File: config.mk
export PLATFORM = asap7
export DESIGN_NAME = bus_xfer_ctrl
export DESIGN_NICKNAME = d
export VERILOG_FILES = /design/src/rtl/bus_xfer_ctrl.sv
export SDC_FILE = /design/constraint.sdc
export NUM_CORES = 1
export LEC_CHECK = 0
export ABC_CLOCK_PERIOD_IN_PS = 340
export BUFFER_PORTS_ARGS = -buffer_cell BUFx2_ASAP7_75t_R
export CAP_MARGIN = 40
export CORE_ASPECT_RATIO = 1.75
export CORE_UTILIZATION = 64
export CORNER = BC
export CTS_BUF_LIST = BUFx4_ASAP7_75t_R BUFx8_ASAP7_75t_R
export CTS_CLUSTER_DIAMETER = 8
export CTS_CLUSTER_SIZE = 40
export DETAILED_ROUTE_END_ITERATION = 7
export PLACE_DENSITY = 0.89
export SLEW_MARGIN = 20
export SYNTH_ARGS = -nofsm -noshare
export SYNTH_HDL_FRONTEND = slang
export SYNTH_SLANG_ARGS = --single-unit
File: constraint.sdc
# times in ps, capacitances in fF
create_clock -name clk -period 340 [get_ports clk]
set_input_delay 34 -clock clk [delete_from_list [all_inputs] [get_ports clk]]
set_output_delay 34 -clock clk [all_outputs]
set_load 5 [all_outputs]
File: src/rtl/bus_xfer_ctrl.sv
// bus_xfer_ctrl: sequencer for the shared 16-bit register bus.
// Accepts MOVE / INC / MOVE_INC / NOP commands through a 2-entry FIFO and drives
// registered one-hot strobes to the bus-attached registers.
// Ports:
//   clk, RSTN                       clock, asynchronous active-low reset
//   req_valid/req_ready             command handshake
//   req_op/req_src/req_dst/req_tag  command fields
//   LDBUS, WR, INC                  one-hot per-register strobes (flop outputs)
//   busy                            FSM active or commands queued
//   done, done_tag, err             completion pulse, its tag, index-error flag
module bus_xfer_ctrl #(
    parameter int unsigned NREG = 8,
    parameter int unsigned IW   = 3,
    parameter int unsigned TW   = 4
) (
    input  logic            clk,
    input  logic            RSTN,
    input  logic            req_valid,
    output logic            req_ready,
    input  logic [1:0]      req_op,
    input  logic [IW-1:0]   req_src,
    input  logic [IW-1:0]   req_dst,
    input  logic [TW-1:0]   req_tag,
    output logic [NREG-1:0] LDBUS,
    output logic [NREG-1:0] WR,
    output logic [NREG-1:0] INC,
    output logic            busy,
    output logic            done,
    output logic [TW-1:0]   done_tag,
    output logic            err
);

    localparam logic [1:0] OpMove    = 2'b00;
    localparam logic [1:0] OpInc     = 2'b01;
    localparam logic [1:0] OpMoveInc = 2'b10;
    localparam logic [1:0] OpNop     = 2'b11;

    typedef struct packed {
        logic [1:0]    op;
        logic [IW-1:0] src;
        logic [IW-1:0] dst;
        logic [TW-1:0] tag;
    } cmd_t;

    typedef enum logic [1:0] {StIdle, StXfer, StIncr} state_e;

    function automatic logic [NREG-1:0] onehot(input logic [IW-1:0] idx);
        return NREG'(1) << idx;
    endfunction

    function automatic logic idx_ok(input logic [IW-1:0] idx);
        return 32'(idx) < NREG;
    endfunction

    // ---------------- command FIFO ----------------
    cmd_t       fifo_q [2];
    cmd_t       fifo_d [2];
    logic       wptr_q, wptr_d, rptr_q, rptr_d;
    logic [1:0] cnt_q, cnt_d;
    logic       full, empty, push, pop;
    cmd_t       head;

    state_e state_q, state_d;

    assign full      = (cnt_q == 2'd2);
    assign empty     = (cnt_q == 2'd0);
    assign req_ready = !full;
    // Push is gated on !full alone, so a same-cycle pop never frees a slot early.
    assign push      = req_valid && !full;
    assign pop       = (state_q == StIdle) && !empty;
    assign head      = fifo_q[rptr_q];

    always_comb begin
        fifo_d = fifo_q;
        wptr_d = wptr_q;
        rptr_d = rptr_q;
        if (push) begin
            fifo_d[wptr_q] = '{op: req_op, src: req_src, dst: req_dst, tag: req_tag};
            wptr_d         = !wptr_q;
        end
        if (pop) begin
            rptr_d = !rptr_q;
        end
        cnt_d = cnt_q + {1'b0, push} - {1'b0, pop};
    end

    always_ff @(posedge clk) begin
        fifo_q <= fifo_d;
    end

    // Head rejected when any index it uses falls outside the register file.
    logic head_bad, head_noact;
    assign head_bad   = (head.op != OpNop) &&
                        (!idx_ok(head.dst) ||
                         (((head.op == OpMove) || (head.op == OpMoveInc)) && !idx_ok(head.src)));
    assign head_noact = (head.op == OpNop) || head_bad;

    // ---------------- current command ----------------
    logic [1:0]    cur_op_q, cur_op_d;
    logic [IW-1:0] cur_src_q, cur_src_d;
    logic [TW-1:0] cur_tag_q, cur_tag_d;

    // ---------------- registered outputs ----------------
    logic [NREG-1:0] ldbus_q, ldbus_d, wr_q, wr_d, inc_q, inc_d;
    logic            done_q, done_d, err_q, err_d;
    logic [TW-1:0]   done_tag_q, done_tag_d;

    // State register (plus everything else that resets)
    always_ff @(posedge clk or negedge RSTN) begin
        if (!RSTN) begin
            state_q    <= StIdle;
            wptr_q     <= 1'b0;
            rptr_q     <= 1'b0;
            cnt_q      <= 2'd0;
            cur_op_q   <= OpNop;
            cur_src_q  <= '0;
            cur_tag_q  <= '0;
            ldbus_q    <= '0;
            wr_q       <= '0;
            inc_q      <= '0;
            done_q     <= 1'b0;
            err_q      <= 1'b0;
            done_tag_q <= '0;
        end else begin
            state_q    <= state_d;
            wptr_q     <= wptr_d;
            rptr_q     <= rptr_d;
            cnt_q      <= cnt_d;
            cur_op_q   <= cur_op_d;
            cur_src_q  <= cur_src_d;
            cur_tag_q  <= cur_tag_d;
            ldbus_q    <= ldbus_d;
            wr_q       <= wr_d;
            inc_q      <= inc_d;
            done_q     <= done_d;
            err_q      <= err_d;
            done_tag_q <= done_tag_d;
        end
    end

    // Next-state logic
    always_comb begin
        state_d   = state_q;
        cur_op_d  = cur_op_q;
        cur_src_d = cur_src_q;
        cur_tag_d = cur_tag_q;
        unique case (state_q)
            StIdle: begin
                if (pop) begin
                    cur_op_d  = head.op;
                    cur_src_d = head.src;
                    cur_tag_d = head.tag;
                    if (head_noact)              state_d = StIdle;
                    else if (head.op == OpInc)   state_d = StIncr;
                    else                         state_d = StXfer;
                end
            end
            StXfer:  state_d = (cur_op_q == OpMoveInc) ? StIncr : StIdle;
            StIncr:  state_d = StIdle;
            default: state_d = StIdle;
        endcase
    end

    // Output logic: strobes for the state being entered, registered at the edge
    always_comb begin
        ldbus_d    = '0;
        wr_d       = '0;
        inc_d      = '0;
        done_d     = 1'b0;
        err_d      = 1'b0;
        done_tag_d = done_tag_q;
        unique case (state_q)
            StIdle: begin
                if (pop) begin
                    if (head_noact) begin
                        done_d     = 1'b1;
                        err_d      = head_bad;
                        done_tag_d = head.tag;
                    end else if (head.op == OpInc) begin
                        inc_d = onehot(head.dst);
                    end else begin
                        ldbus_d = onehot(head.src);
                        wr_d    = onehot(head.dst);
                    end
                end
            end
            StXfer: begin
                if (cur_op_q == OpMoveInc) begin
                    // Post-increment of the source, one cycle after its write.
                    inc_d = onehot(cur_src_q);
                end else begin
                    done_d     = 1'b1;
                    done_tag_d = cur_tag_q;
                end
            end
            StIncr: begin
                done_d     = 1'b1;
                done_tag_d = cur_tag_q;
            end
            default: ;
        endcase
    end

    assign LDBUS    = ldbus_q;
    assign WR       = wr_q;
    assign INC      = inc_q;
    assign done     = done_q;
    assign err      = err_q;
    assign done_tag = done_tag_q;
    assign busy     = (state_q != StIdle) || !empty;

endmodule

== After elaboration in Yosys (flattened, before gate mapping) ==
Index checks and enable logic that the tools add are counted.

* Flip-flop bits (word level): 68
* Bits in latches: 0
* Memory bits (writable): 0
* Memory bits (read-only): 0
* Bits of input ports: 15
* Output and inout bits: 32
* Logic and storage cells: 85
* Memories: 0

* Add/sub/neg operators: 2
* $mul: 0
* Div/mod/pow operators: 0
* Order comparisons: 3
* Equal/unequal tests: 9
* Shift-type cells: 3
* Mux-type cells: 32
* Bitwise operators: 2
* Reductions and logical operators: 14

{| class="wikitable"
|+ Operators by type and width
! cell !! number
|-
| 8-bit 2-to-1 mux || 12
|-
| 12-bit 2-to-1 mux || 4
|-
| 24-bit bitwise mux || 1
|-
| 1-bit by 3-bit << shifter with 8-bit output, first input constant || 3
|-
| 8-bit case mux with 2 select lines || 1
|-
| 12-bit demux with 1-bit select || 1
|-
| 4-bit 2-to-1 mux || 3
|-
| 4-bit case mux with 3 select lines || 1
|-
| 2-bit equality test, second input constant || 4
|-
| 2-bit 2-to-1 mux || 4
|-
| 2-bit by 1-bit equality test with 1-bit output, second input constant || 2
|-
| 2-bit greater-or-equal comparator, second input constant || 2
|-
| 1-bit zero test || 4
|-
| 2-bit zero test || 2
|-
| 2-bit inequality test, second input constant || 2
|-
| 1-bit inverter with 2-bit output || 2
|-
| 2-bit case mux with 2 select lines || 1
|-
| 4-bit AND reduction || 1
|-
| 1-bit logical AND || 3
|-
| 1-bit 2-to-1 mux || 3
|-
| 1-bit case mux with 3 select lines || 1
|-
| 3-bit nonzero test || 1
|-
| 2-bit by 1-bit adder with 2-bit output || 1
|-
| 2-bit by 1-bit < comparator with 1-bit output, second input constant || 1
|-
| 5 further kinds || 5
|}

== Longest topological paths before layout ==
Gate-level depths: netlist (run 1).

* Word-level depth: 9
* Gate-level depth with buffers: 7
* Depth with buffers taken out: 5

== Least setup slack after synthesis (run 1) ==
OpenSTA, ideal clock, no wires.

* Path kind: register -> register
* Start: register cnt_q[1]
* End: register fifo_q[0] in the netlist's numbering
* Setup time: 15.1 ps
* Arrival time: 167.4 ps
* Required time: 324.9 ps
* Path slack: 157.5 ps
* Stages on the path, launching flop included: 6
* Path buffers: 1
* Period minus slack after synthesis: 182.5 ps
* Cell sequence: DFFASRHQNx1 > INVx2 > NAND2x2 > NAND3x1 > BUFx2 > OA21x2

* Cells in the longest elaborated chain, start to end: 3

{| class="wikitable"
|+ Ends and longest elaborated chain
! element !! line !! text
|-
| start: declaration || 59 || <nowiki>logic [1:0] cnt_q, cnt_d;</nowiki>
|-
| start signal: assignment || 128 || <nowiki>cnt_q <= cnt_d;</nowiki>
|-
| 2-bit equality test || 65 || <nowiki>assign full = (cnt_q == 2'd2);</nowiki>
|-
| 1-bit zero test || n/a ||
|-
| net req_ready || 19 || <nowiki>output logic req_ready,</nowiki>
|-
| 1-bit logical AND || 69 || <nowiki>assign push = req_valid && !full;</nowiki>
|-
| end signal: assignment || 88 || <nowiki>fifo_q <= fifo_d;</nowiki>
|-
| end: declaration || 56 || <nowiki>cmd_t fifo_q [2];</nowiki>
|}

The timed path passes the listed nets, and every way through them passes these cells.
A chain may end at the register's enable or synchronous reset.

== Final worst setup path (run 1) ==
* Start: register state_q[1]
* End: register done_tag_q[2] (netlist: done_tag[2])

* Cells in the longest elaborated chain, start to end: 4
* Elaborated cells on any way between the ends: 10
* Classes of those cells: eq/ne (5); mux (1); reduce/logical (4)

{| class="wikitable"
|+ Ends and longest elaborated chain
! element !! line !! text
|-
| start: declaration || 63 || <nowiki>state_e state_q, state_d;</nowiki>
|-
| start signal: assignment || 111 || <nowiki>state_q <= StIdle;</nowiki>
|-
| start signal: assignment || 125 || <nowiki>state_q <= state_d;</nowiki>
|-
| 2-bit zero test || 70, 172 ||
|-
| 1-bit logical AND || 70 || <nowiki>assign pop = (state_q == StIdle) && !empty;</nowiki>
|-
| 2-bit inequality test (no line) || n/a ||
|-
| 4-bit AND reduction (no line) || n/a ||
|-
| end signal: assignment || 137 || <nowiki>done_tag_q <= done_tag_d;</nowiki>
|-
| end: declaration || 106 || <nowiki>logic [TW-1:0] done_tag_q, done_tag_d;</nowiki>
|}

Several ways; a longest one is shown, not always the timed one.

==> reports/qor.log, run 1 <==
[floorplanning] Floorplan Core Area 66.48 um^2
[placed_design] HPWL reported at the end of detailed placement 518.1 um
[global_route] global route total overflow 0
[yosys] post-synthesis adder-cell area fraction 0
[sta] measured slew at the worst slew-check pin 166.3 ps
[outcome] run status finished clean
[setup_path] worst path required time 371 ps
[yosys] count of mapped cells out of synthesis 304
[yosys] synthesized area per cell 0.1433 um^2
[yosys] cell types with the largest area share after synthesis DFFASRHQNx1_ASAP7_75t_R 38%, DFFHQNx1_ASAP7_75t_R 16%, AO21x1_ASAP7_75t_R 6.6%
[power] switching component of the power 0.5865 mW
[setup_path] data arrival time of the critical path 260 ps
[power] part of the total power dissipated in the clock network 0.137
[setup_path] crit path buf inv count 0
[yosys] mapped cell area 43.55 um^2
[setup_path] sequence of cells on the critical path NAND2x1 -> AO21x1 -> NOR3x1 -> NOR2x1 -> OA21x2
[setup_path] Slowest Stage Delay on Critical Path 58 ps
[yosys] dominant combinational cell family by area after synthesis compound AO/OA/AOI/OAI gates
[clock_network] cts bufs inserted 9
[yosys] compound-cell area share of the yosys netlist 0.1841
[floorplanning] die area 106.3 um^2
[layout] synth-to-layout area growth 18.65%
[setup_path] depth of the worst register-to-register path 5
[setup_path] startpoint of the most critical register-to-register path state_q[1]
[clock_network] Skew-Pair Late Insertion Delay 45 ps
[placed_design] placed cells 460
[clock_network] Sinks on Clock Net 68
[clock_network] post-CTS setup repair buffer count 0
[global_route] GR Util M2 0.1529
[power] share of power burned in registers 0.366
[placed_design] count of input and output buffers 45
[clock_network] H-tree depth 3
[sta] count of endpoints failing setup in the final report 0
[sta] tightest hold margin 2.340 ps
[setup_path] Crit path max-delay family simple AND/OR/NAND/NOR gates
[routing] post-detailed-route via-to-cell ratio 5.878
[yosys] leading area contributor after synthesis DFFASRHQNx1_ASAP7_75t_R
[global_route] overall fraction of global-route tracks in use 0.08632
[setup_path] critical path fanouts, max 12
[yosys] YS warnings 1
[power] post-route total power 1.505 mW
[power] part of the total power dissipated in combinational logic 0.497
[power] reported leakage power 24.64 nW
[clock_network] number of instances resized during post-cts repair 0
[layout] total inserted antenna cells 0
[global_route] global-route wire length before repair 1.159 mm
[routing] initial detailed-routing violation count 65
[setup_path] critical path class reg -> reg
[yosys] cell with the most instances after synthesis INVx1_ASAP7_75t_R
[sta] maximum clock rate 4368 MHz
[routing] remaining antenna violation count 0
[sta] Tcrit/Tclk final 0.6733
[floorplanning] horizontal die dimension 8.235 um
[yosys] Main synth FF type DFFASRHQNx1_ASAP7_75t_R
[setup_path] capturing point of the worst reg2reg path done_tag[2]
[power] Peak supply drop 5.721 mV
[floorplanning] num rows 40
[yosys] Synth Register Bits 68
[routing] # DRC 0
[global_route] number of global-route vias before repair 2717
[clock_network] largest buffer count on any clock path 2
[setup_path] Worst Setup EP done_tag[2]
[power] pwr dens 29120 mW/mm^2
[floorplanning] I/O pin total 47
[global_route] Top Usage Layer GRT M3
[global_route] maximum number of pins on one net before global-route repair 45
[power] fraction of power spent switching nets 0.3898
[yosys] part of the Yosys area used for sequential elements 0.5437
[clock_network] root buffer cell BUFx4_ASAP7_75t_R
[clock_network] clk slew on worst S/H paths 15 ps
[yosys] fraction of the mapped netlist area in simple logic gates 0.1754
[global_route] fraction of M3 tracks used by global routing 0.1968
[setup_path] sort of element at the start of the critical path register
[setup_path] Crit. Startpoint state_q[1]
[global_route] GR Layer Usage M4 0.03412
[sta] post-route minimum period 228.9 ps
[setup_path] crit path capture type register
[yosys] synthesized-area fraction occupied by xor and xnor cells 0.01473
[layout] number of nets in the layout 406
[sta] count of final hold-check violations 0
[clock_network] # hold bufs at CTS 0
[yosys] Synth async-reset ratio 0.6471
[routing] Via Count 2798
[yosys] number of distinct library cells after synthesis 32
[routing] average wire per standard cell 1.424 um
[layout] fraction of final layout cells sized beyond drive strength 1 0.3030
[sta] accumulated negative setup slack 0 ps
[layout] area of all placed cells without fillers 51.67 um^2
[power] Internal Power 0.9181 mW
[sta] Worst Skew 2.522 ps
[setup_path] cell at the slowest stage of the critical path DFFASRHQNx1_ASAP7_75t_R
[clock_network] clock tree from TritonCTS built
[sta] number of pins exceeding their max-slew limit in the final report 0
[floorplanning] starting utilization of the core area 0.6550
[floorplanning] Chip Height 12.91 um
[placed_design] area post-placement 50.04 um^2
[layout] filler-free cell count of the finished design 476
[flow_run] maxcap violations 0
[routing] router iterations before antenna repair 3
[yosys] commonest cells in the netlist 52 x INVx1_ASAP7_75t_R, 44 x DFFASRHQNx1_ASAP7_75t_R, 33 x AO21x1_ASAP7_75t_R
[setup_path] worst reg2reg setup slack 111 ps
[worst_hold_path] path type of the worst min-delay path in -> reg
[sta] setup repair after global routing missed its margin no
[setup_path] number of gates on the worst path with buffers counted 5
[routing] Total Routed Length 678 um
[placed_design] Routability Congestion 0.4980
[yosys] share of the synthesized area in the top cell type 0.3830
[sta] Max-Slew Margin vs Limit 0.4802
[logic make-up (layout without fill, tap and decap cells)]
kind of cell | after synthesis | in the layout
other | 2 | 45
buffers and inverters | 67 | 116
and+or+nand+nor | 84 | 84
AOI/OAI and AO/OA | 79 | 79
DFF | 68 | 68
xor gates and xnor gates | 4 | 4
[metal layers]
| layer | share of wire | wire, um |
|---|---|---|
| M7 | 0 | 0 |
| M6 | 0 | 0 |
| M5 | 0.040 | 27 |
| M4 | 0.088 | 60 |
| M3 | 0.57 | 384 |
| M2 | 0.30 | 206 |
[power groups by stage]
stage               Clock, mW  Combinational, mW  Sequential [mW]
floorplan                   0              0.681            0.537
global placement            0              0.732            0.556
detailed placement          0              0.744            0.559
CTS                     0.207              0.748            0.551
global route            0.215              0.783            0.557
finish                  0.206              0.748            0.551
[stage by stage]
step / setup WS (ps) / utilization
after floorplan: 157.5 / -
after global placement: 123.6 / 0.7526
after detailed placement: 116.9 / 0.7526
after CTS: 112.8 / 0.7772
after global routing: 102.8 / 0.7772
final: 111.1 / 0.7772
[flip-flops by register name (all words and copies together), names as in the netlist]
signal / count
rptr_q: 1
fifo_q: 24
done: 1
wptr_q: 1
WR: 8
LDBUS: 8
cnt_q: 2
cur_tag_q: 4
done_tag: 4
cur_op_q: 2
state_q: 2
INC: 8
cur_src_q: 3
[worst min path at each step]
stage                start  cells past startpoint           to
4_1_cts         req_src[0]                      2   fifo_q[19]
2_1_floorplan         RSTN                      0  cur_op_q[0]
6_report        req_src[0]                      2   fifo_q[19]
3_3_place_gp   cur_op_q[0]                      1  cur_op_q[0]
3_5_place_dp   cur_op_q[0]                      1  cur_op_q[0]
5_1_grt          req_op[0]                      2   fifo_q[22]
[final cells by class]
| cell class | count | area [um^2] |
|---|---|---|
| flip-flops and latches | 68 | 23.68 |
| tie cells | 45 | 1.968 |
| well taps | 80 | 2.333 |
| multi-input cells | 167 | 16.30 |
| clock buffers | 16 | 1.633 |
| inverters | 54 | 2.391 |
| fillers | 321 | 14.81 |
| repair buffers | 46 | 3.368 |
[placed cells by master (no fill, tap or decap), types with 2 or more instances in the layout]
cell type                instances
AOI21x1_ASAP7_75t_R              4
BUFx4_ASAP7_75t_R               16
OR3x1_ASAP7_75t_R                6
NAND2x1_ASAP7_75t_R             21
OAI21x1_ASAP7_75t_R              4
NOR2x1_ASAP7_75t_R              16
XNOR2x2_ASAP7_75t_R              3
TIEHIx1_ASAP7_75t_R             44
DFFHQNx1_ASAP7_75t_R            24
AND2x2_ASAP7_75t_R              18
AO32x1_ASAP7_75t_R               8
DFFASRHQNx1_ASAP7_75t_R         44
BUFx2_ASAP7_75t_R               45
INVx1_ASAP7_75t_R               52
AO21x1_ASAP7_75t_R              33
AND3x1_ASAP7_75t_R              16
OA21x2_ASAP7_75t_R              17
INVx2_ASAP7_75t_R                2
OA211x2_ASAP7_75t_R             11
Note: power is estimated with default switching activity, not from simulation.
==> run 2: changes to the inputs <==
- ABC_CLOCK_PERIOD_IN_PS: 340 -> 220
- CORE_UTILIZATION: 64 -> 59
- PLACE_DENSITY: 0.89 -> 0.83
- clock period: 340 -> 220 ps (I/O delays scaled with it)
==> run 2 against run 1 <==
Combinational power increased by 58%. Sequential share of layout area decreased by 2.0 points. Non-clock buffer count increased by 28. Count of clock-buffer cells in the layout decreased by 2. Fmax increased by 13%. Clock skew increased by 0.15 ps. Routed wire length increased by 0.44%. Critical path type unchanged. Critical endpoint is now INC[2]. Largest power group unchanged.
==> reports/qor.log, run 2 (same netlist as run 1, synthesis figures left out) <==
[floorplanning] Floorplan Core Area 71.14 um^2
[floorplanning] num rows 41
[sta] accumulated negative setup slack 0 ps
[clock_network] clock tree from TritonCTS built
[clock_network] Sinks on Clock Net 68
[clock_network] largest buffer count on any clock path 2
[routing] Total Routed Length 681 um
[sta] setup repair after global routing missed its margin no
[power] Peak supply drop 9.097 mV
[routing] average wire per standard cell 1.349 um
[layout] share of the core filled with cells in the final layout 0.7596
[placed_design] HPWL reported at the end of detailed placement 511.3 um
[clock_network] cts bufs inserted 9
[sta] Max-Slew Margin vs Limit 0.7880
[clock_network] clk slew on worst S/H paths 15 ps
[layout] total inserted antenna cells 0
[placed_design] count of input and output buffers 45
[clock_network] H-tree depth 3
[clock_network] # hold bufs at CTS 15
[routing] M3 WL post-DR 376 um
[setup_path] critical path class reg -> reg
[worst_hold_path] path type of the worst min-delay path in -> reg
[power] reported leakage power 26.29 nW
[routing] remaining antenna violation count 0
[setup_path] critical path fanouts, max 10
[setup_path] sort of element at the start of the critical path register
[global_route] maximum number of pins on one net before global-route repair 20
[layout] fraction of final layout cells sized beyond drive strength 1 0.3475
[setup_path] sequence of cells on the critical path INVx2 -> AO21x2 -> OA211x2 -> AND3x2 -> AO33x2
[setup_path] worst path required time 261 ps
[sta] measured slew at the worst slew-check pin 67.83 ps
[layout] flip-flop count of the largest register after layout 24
[sta] Tcrit/Tclk final 0.9169
[outcome] run status finished clean
[sta] post-route minimum period 201.7 ps
[layout] number of nets in the layout 434
[clock_network] Skew-Pair Late Insertion Delay 46 ps
[routing] routed length on M4 68 um
[sta] count of endpoints failing setup in the final report 0
[layout] top library cells by usage in the layout, fill and taps aside 65 x BUFx2_ASAP7_75t_R, 52 x INVx1_ASAP7_75t_R, 44 x DFFASRHQNx1_ASAP7_75t_R, 44 x TIEHIx1_ASAP7_75t_R, 33 x AO21x1_ASAP7_75t_R
[sta] Worst Skew 2.676 ps
[floorplanning] I/O pin total 47
[floorplanning] starting utilization of the core area 0.6122
[placed_design] Routability Congestion 0.5137
[routing] Via Count 2891
[floorplanning] Chip Height 13.37 um
[sta] number of pins exceeding their max-slew limit in the final report 0
[routing] sum of routed wire segments on M2 213 um
[routing] highest routed layer M5
[clock_network] post-CTS setup repair buffer count 0
[routing] initial detailed-routing violation count 19
[global_route] global route total overflow 0
[sta] count of final hold-check violations 0
[flow_run] maxcap violations 0
[routing] post-detailed-route via-to-cell ratio 5.725
[clock_network] number of instances resized during post-cts repair 0
[sta] maximum clock rate 4958 MHz
[setup_path] cell at the slowest stage of the critical path DFFASRHQNx1_ASAP7_75t_R
[layout] synth-to-layout area growth 24.07%
[global_route] number of global-route vias before repair 2696
[floorplanning] horizontal die dimension 8.494 um
[layout] most common library cell in the layout ignoring fill and taps BUFx2_ASAP7_75t_R
[sta] tightest hold margin 1.964 ps
[routing] # DRC 0
[setup_path] Slowest Stage Delay on Critical Path 69 ps
[power] pwr dens 43940 mW/mm^2
[routing] router iterations before antenna repair 3
[clock_network] root buffer cell BUFx4_ASAP7_75t_R
[floorplanning] die area 113.5 um^2
[global_route] overall fraction of global-route tracks in use 0.08104
[global_route] global-route wire length before repair 1.156 mm
[layout] largest reg by FF count fifo_q
[setup_path] crit path capture type register
[setup_path] data arrival time of the critical path 242 ps
run 2: changes by cell type in the layout (fill, tap and decap cells not counted):
cell / delta
INVx2_ASAP7_75t_R: +1
BUFx2_ASAP7_75t_R: +20
BUFx4_ASAP7_75t_R: -6
BUFx3_ASAP7_75t_R: +8
BUFx8_ASAP7_75t_R: +4
run 2: where the power goes:
part	internal, mW	switching, mW
sequential	0.710	0.141
clock	0.190	0.150
combinational	0.565	0.618
run 2: layer usage:
| layer | track usage | vias up |
|---|---|---|
| M7 | 0 | - |
| M6 | 0 | 0 |
| M5 | 0.03220 | 0 |
| M4 | 0.03694 | 31 |
| M3 | 0.1741 | 169 |
| M2 | 0.1538 | 1525 |
| M1 | - | 1166 |
run 2: final timing paths:
kind                                to  cells past startpoint  slack [ps]        start
hold / removal              fifo_q[14]                      3           2   req_tag[2]
setup reg to reg                INC[2]                      5          18       rptr_q
min in group asynchronous  done_tag[2]                      3           5         RSTN
hold reg to reg            cur_op_q[0]                      1          43  cur_op_q[0]
max in group asynchronous     LDBUS[7]                      4         156         RSTN
setup / recovery                INC[2]                      5          18       rptr_q
run 2: layout make-up:
cell class,count,area (um^2)
multi-input combinational,167,16.30
clock buffer,14,1.720
tap,82,2.391
fill,369,17.10
tie,45,1.968
inverter,54,2.391
timing repair buffer,74,5.526
clock inverter,1,0.05832
sequential,68,23.68
run 2: worst max-delay path, delay by kind of cell, from the launching register on:
kind / cells / cell delay, ps
DFF: 1 / 69
buffers and inverters: 1 / 23
and+or+nand+nor: 1 / 17
AOI/OAI and AO/OA: 3 / 87
run 2: metrics by stage:
step | instance area [um^2] | std cells | power, mW | setup WS (ps)
4_1_cts | 53.67 | 500 | 2.376 | 18.95
2_1_floorplan | 45.43 | 347 | 1.882 | 37.54
5_1_grt | 54.03 | 505 | 2.455 | 11.63
3_3_place_gp | 50.80 | 470 | 2.020 | 24.38
3_5_place_dp | 50.80 | 470 | 2.036 | 22.00
6_report | 54.03 | 505 | 2.374 | 18.29
==> run 3: changes to the inputs <==
- ABC_CLOCK_PERIOD_IN_PS: 220 -> 235
- CORE_UTILIZATION: 59 -> 64
- PLACE_DENSITY: 0.83 -> 0.89
- SKIP_LAST_GASP: not set -> 1
- clock period: 220 -> 235 ps (I/O delays scaled with it)
==> run 3 against run 2 <==
Non-clock buffer count shrank 7. Sequential power shrank 6.6%. Largest power group unchanged. Final area shrank 1.0%. Worst hold slack gained 1.1 ps. Critical endpoint is now busy. Final cell count shrank 1.6%. First-iteration DRC count grew to 2.9 times the previous value. Power shrank 6.3%. Critical path depth shrank 2.
==> reports/qor.log, run 3 (same netlist as run 1, synthesis figures left out) <==
[floorplanning] Chip Height 12.91 um
[clock_network] clk slew on worst S/H paths 15 ps
[sta] setup repair after global routing missed its margin no
[placed_design] Routability Congestion 0.5266
[setup_path] data arrival time of the critical path 178 ps
[sta] count of final hold-check violations 0
[sta] measured slew at the worst slew-check pin 107.2 ps
[floorplanning] horizontal die dimension 8.235 um
[setup_path] crit path capture type primary output
[placed_design] DP Worst Slack 43.45 ps
[routing] post-detailed-route via-to-cell ratio 5.759
[layout] most common library cell in the layout ignoring fill and taps BUFx2_ASAP7_75t_R
[layout] top library cells by usage in the layout, fill and taps aside 58 x BUFx2_ASAP7_75t_R, 52 x INVx1_ASAP7_75t_R, 44 x DFFASRHQNx1_ASAP7_75t_R, 44 x TIEHIx1_ASAP7_75t_R, 33 x AO21x1_ASAP7_75t_R
[clock_network] number of instances resized during post-cts repair 0
[setup_path] crit path buf inv count 1
[global_route] global route total overflow 0
[floorplanning] I/O pin total 47
[global_route] Top Usage Layer GRT M3
[clock_network] clock tree from TritonCTS built
[outcome] run status finished clean
[clock_network] largest buffer count on any clock path 2
[global_route] number of global-route vias before repair 2814
[routing] Via Count 2862
[clock_network] root buffer cell BUFx4_ASAP7_75t_R
[routing] average wire per standard cell 1.356 um
[sta] post-route minimum period 201.1 ps
[layout] area of all placed cells without fillers 53.49 um^2
[setup_path] Crit path max-delay family flip-flops
[sta] accumulated negative setup slack 0 ps
[clock_network] Skew-Pair Late Insertion Delay 46 ps
[setup_path] Slowest Stage Delay on Critical Path 58 ps
[routing] sum of routed wire segments on M2 207 um
[placed_design] placed cells 468
[sta] Tcrit/Tclk final 0.8557
[power] pwr dens 41600 mW/mm^2
[placed_design] HPWL reported at the end of detailed placement 525.4 um
[setup_path] cell at the slowest stage of the critical path DFFASRHQNx1_ASAP7_75t_R
[global_route] fraction of M3 tracks used by global routing 0.1971
[global_route] overall fraction of global-route tracks in use 0.08661
[setup_path] sort of element at the start of the critical path register
[power] Peak supply drop 8.195 mV
[global_route] global-route wire length before repair 1.165 mm
[worst_hold_path] path type of the worst min-delay path in -> reg
[global_route] GR Util M2 0.1498
[clock_network] cts bufs inserted 9
[sta] Max-Slew Margin vs Limit 0.6651
[global_route] maximum number of pins on one net before global-route repair 35
[layout] fraction of final layout cells sized beyond drive strength 1 0.3381
[layout] Fillers 327
[placed_design] count of input and output buffers 45
[routing] # DRC 0
[sta] maximum clock rate 4973 MHz
[clock_network] post-CTS setup repair buffer count 0
[setup_path] critical path fanouts, max 6
[sta] number of pins exceeding their max-slew limit in the final report 0
[layout] share of the core filled with cells in the final layout 0.8046
[setup_path] critical path class reg -> out
[layout] flip-flop count of the largest register after layout 24
[clock_network] H-tree depth 3
[routing] Total Routed Length 674 um
[clock_network] Sinks on Clock Net 68
[layout] number of nets in the layout 427
[floorplanning] die area 106.3 um^2
[routing] M3 WL post-DR 378 um
[layout] filler-free cell count of the finished design 497
[global_route] GR Layer Usage M4 0.04000
[layout] total inserted antenna cells 0
[routing] initial detailed-routing violation count 55
[layout] synth-to-layout area growth 22.83%
[placed_design] area post-placement 50.74 um^2
[routing] remaining antenna violation count 0
[setup_path] worst path required time 212 ps
[power] reported leakage power 25.99 nW
[floorplanning] num rows 40
[routing] router iterations before antenna repair 3
[flow_run] maxcap violations 0
[sta] count of endpoints failing setup in the final report 0
[floorplanning] Floorplan Core Area 66.48 um^2
[sta] Worst Skew 2.775 ps
[routing] routed length on M4 61 um
[floorplanning] starting utilization of the core area 0.6550
[sta] setup slack after layout 33.92 ps
[layout] largest reg by FF count fifo_q
[setup_path] sequence of cells on the critical path NAND2x1 -> OR3x1 -> BUFx2
## run 3: per-layer routing
layer	share of wire	vias up
M1	-	1153
M2	0.31	1537
M3	0.56	139
M4	0.091	33
M5	0.039	0
M6	0	0
M7	0	-
## run 3: repair_timing
item,in CTS,in global routing
endpoints found under the setup margin,0,0
hold buffers,13,0
hold endpoints to repair,55,0
## run 3: where the power goes
group / total (mW) / internal, mW / switching (mW)
clock: 0.321 / 0.179 / 0.141
sequential: 0.795 / 0.665 / 0.131
combinational: 1.11 / 0.527 / 0.583
## run 3: path summary, 6_finish.rpt
path | from | end | slack, ps | cells after the start
setup / recovery | state_q[1] | busy | 34 | 3
hold / removal | req_src[2] | fifo_q[21] | 3 | 3
setup reg to reg | state_q[0] | LDBUS[6] | 39 | 5
hold reg to reg | cur_op_q[0] | cur_op_q[0] | 45 | 1
max in group asynchronous | RSTN | cnt_q[0] | 170 | 3
min in group asynchronous | RSTN | INC[4] | 6 | 2
## run 3: through the flow
stage | hold slack [ps] | power (mW)
after floorplan | -2.292 | 1.762
after global placement | 40.10 | 1.893
after detailed placement | 40.33 | 1.909
after CTS | 2.200 | 2.229
after global routing | 0.3193 | 2.300
final | 3.052 | 2.226
## run 3: cell type report
class	count	area, um^2	share of cell area
Clock buffer	15	1.750	0.03271
Clock inverter	1	0.05832	0.001090
Inverter	54	2.391	0.04470
Multi-Input combinational cell	167	16.30	0.3047
Sequential cell	68	23.68	0.4426
Tap cell	80	2.333	0.04361
Tie cell	45	1.968	0.03679
Timing Repair Buffer	67	5.016	0.09376
## run 3: tightest hold or removal path, cell delays in order
cell	delay, ps
BUFx2_ASAP7_75t_R	10
BUFx2_ASAP7_75t_R	13
AO21x1_ASAP7_75t_R	14
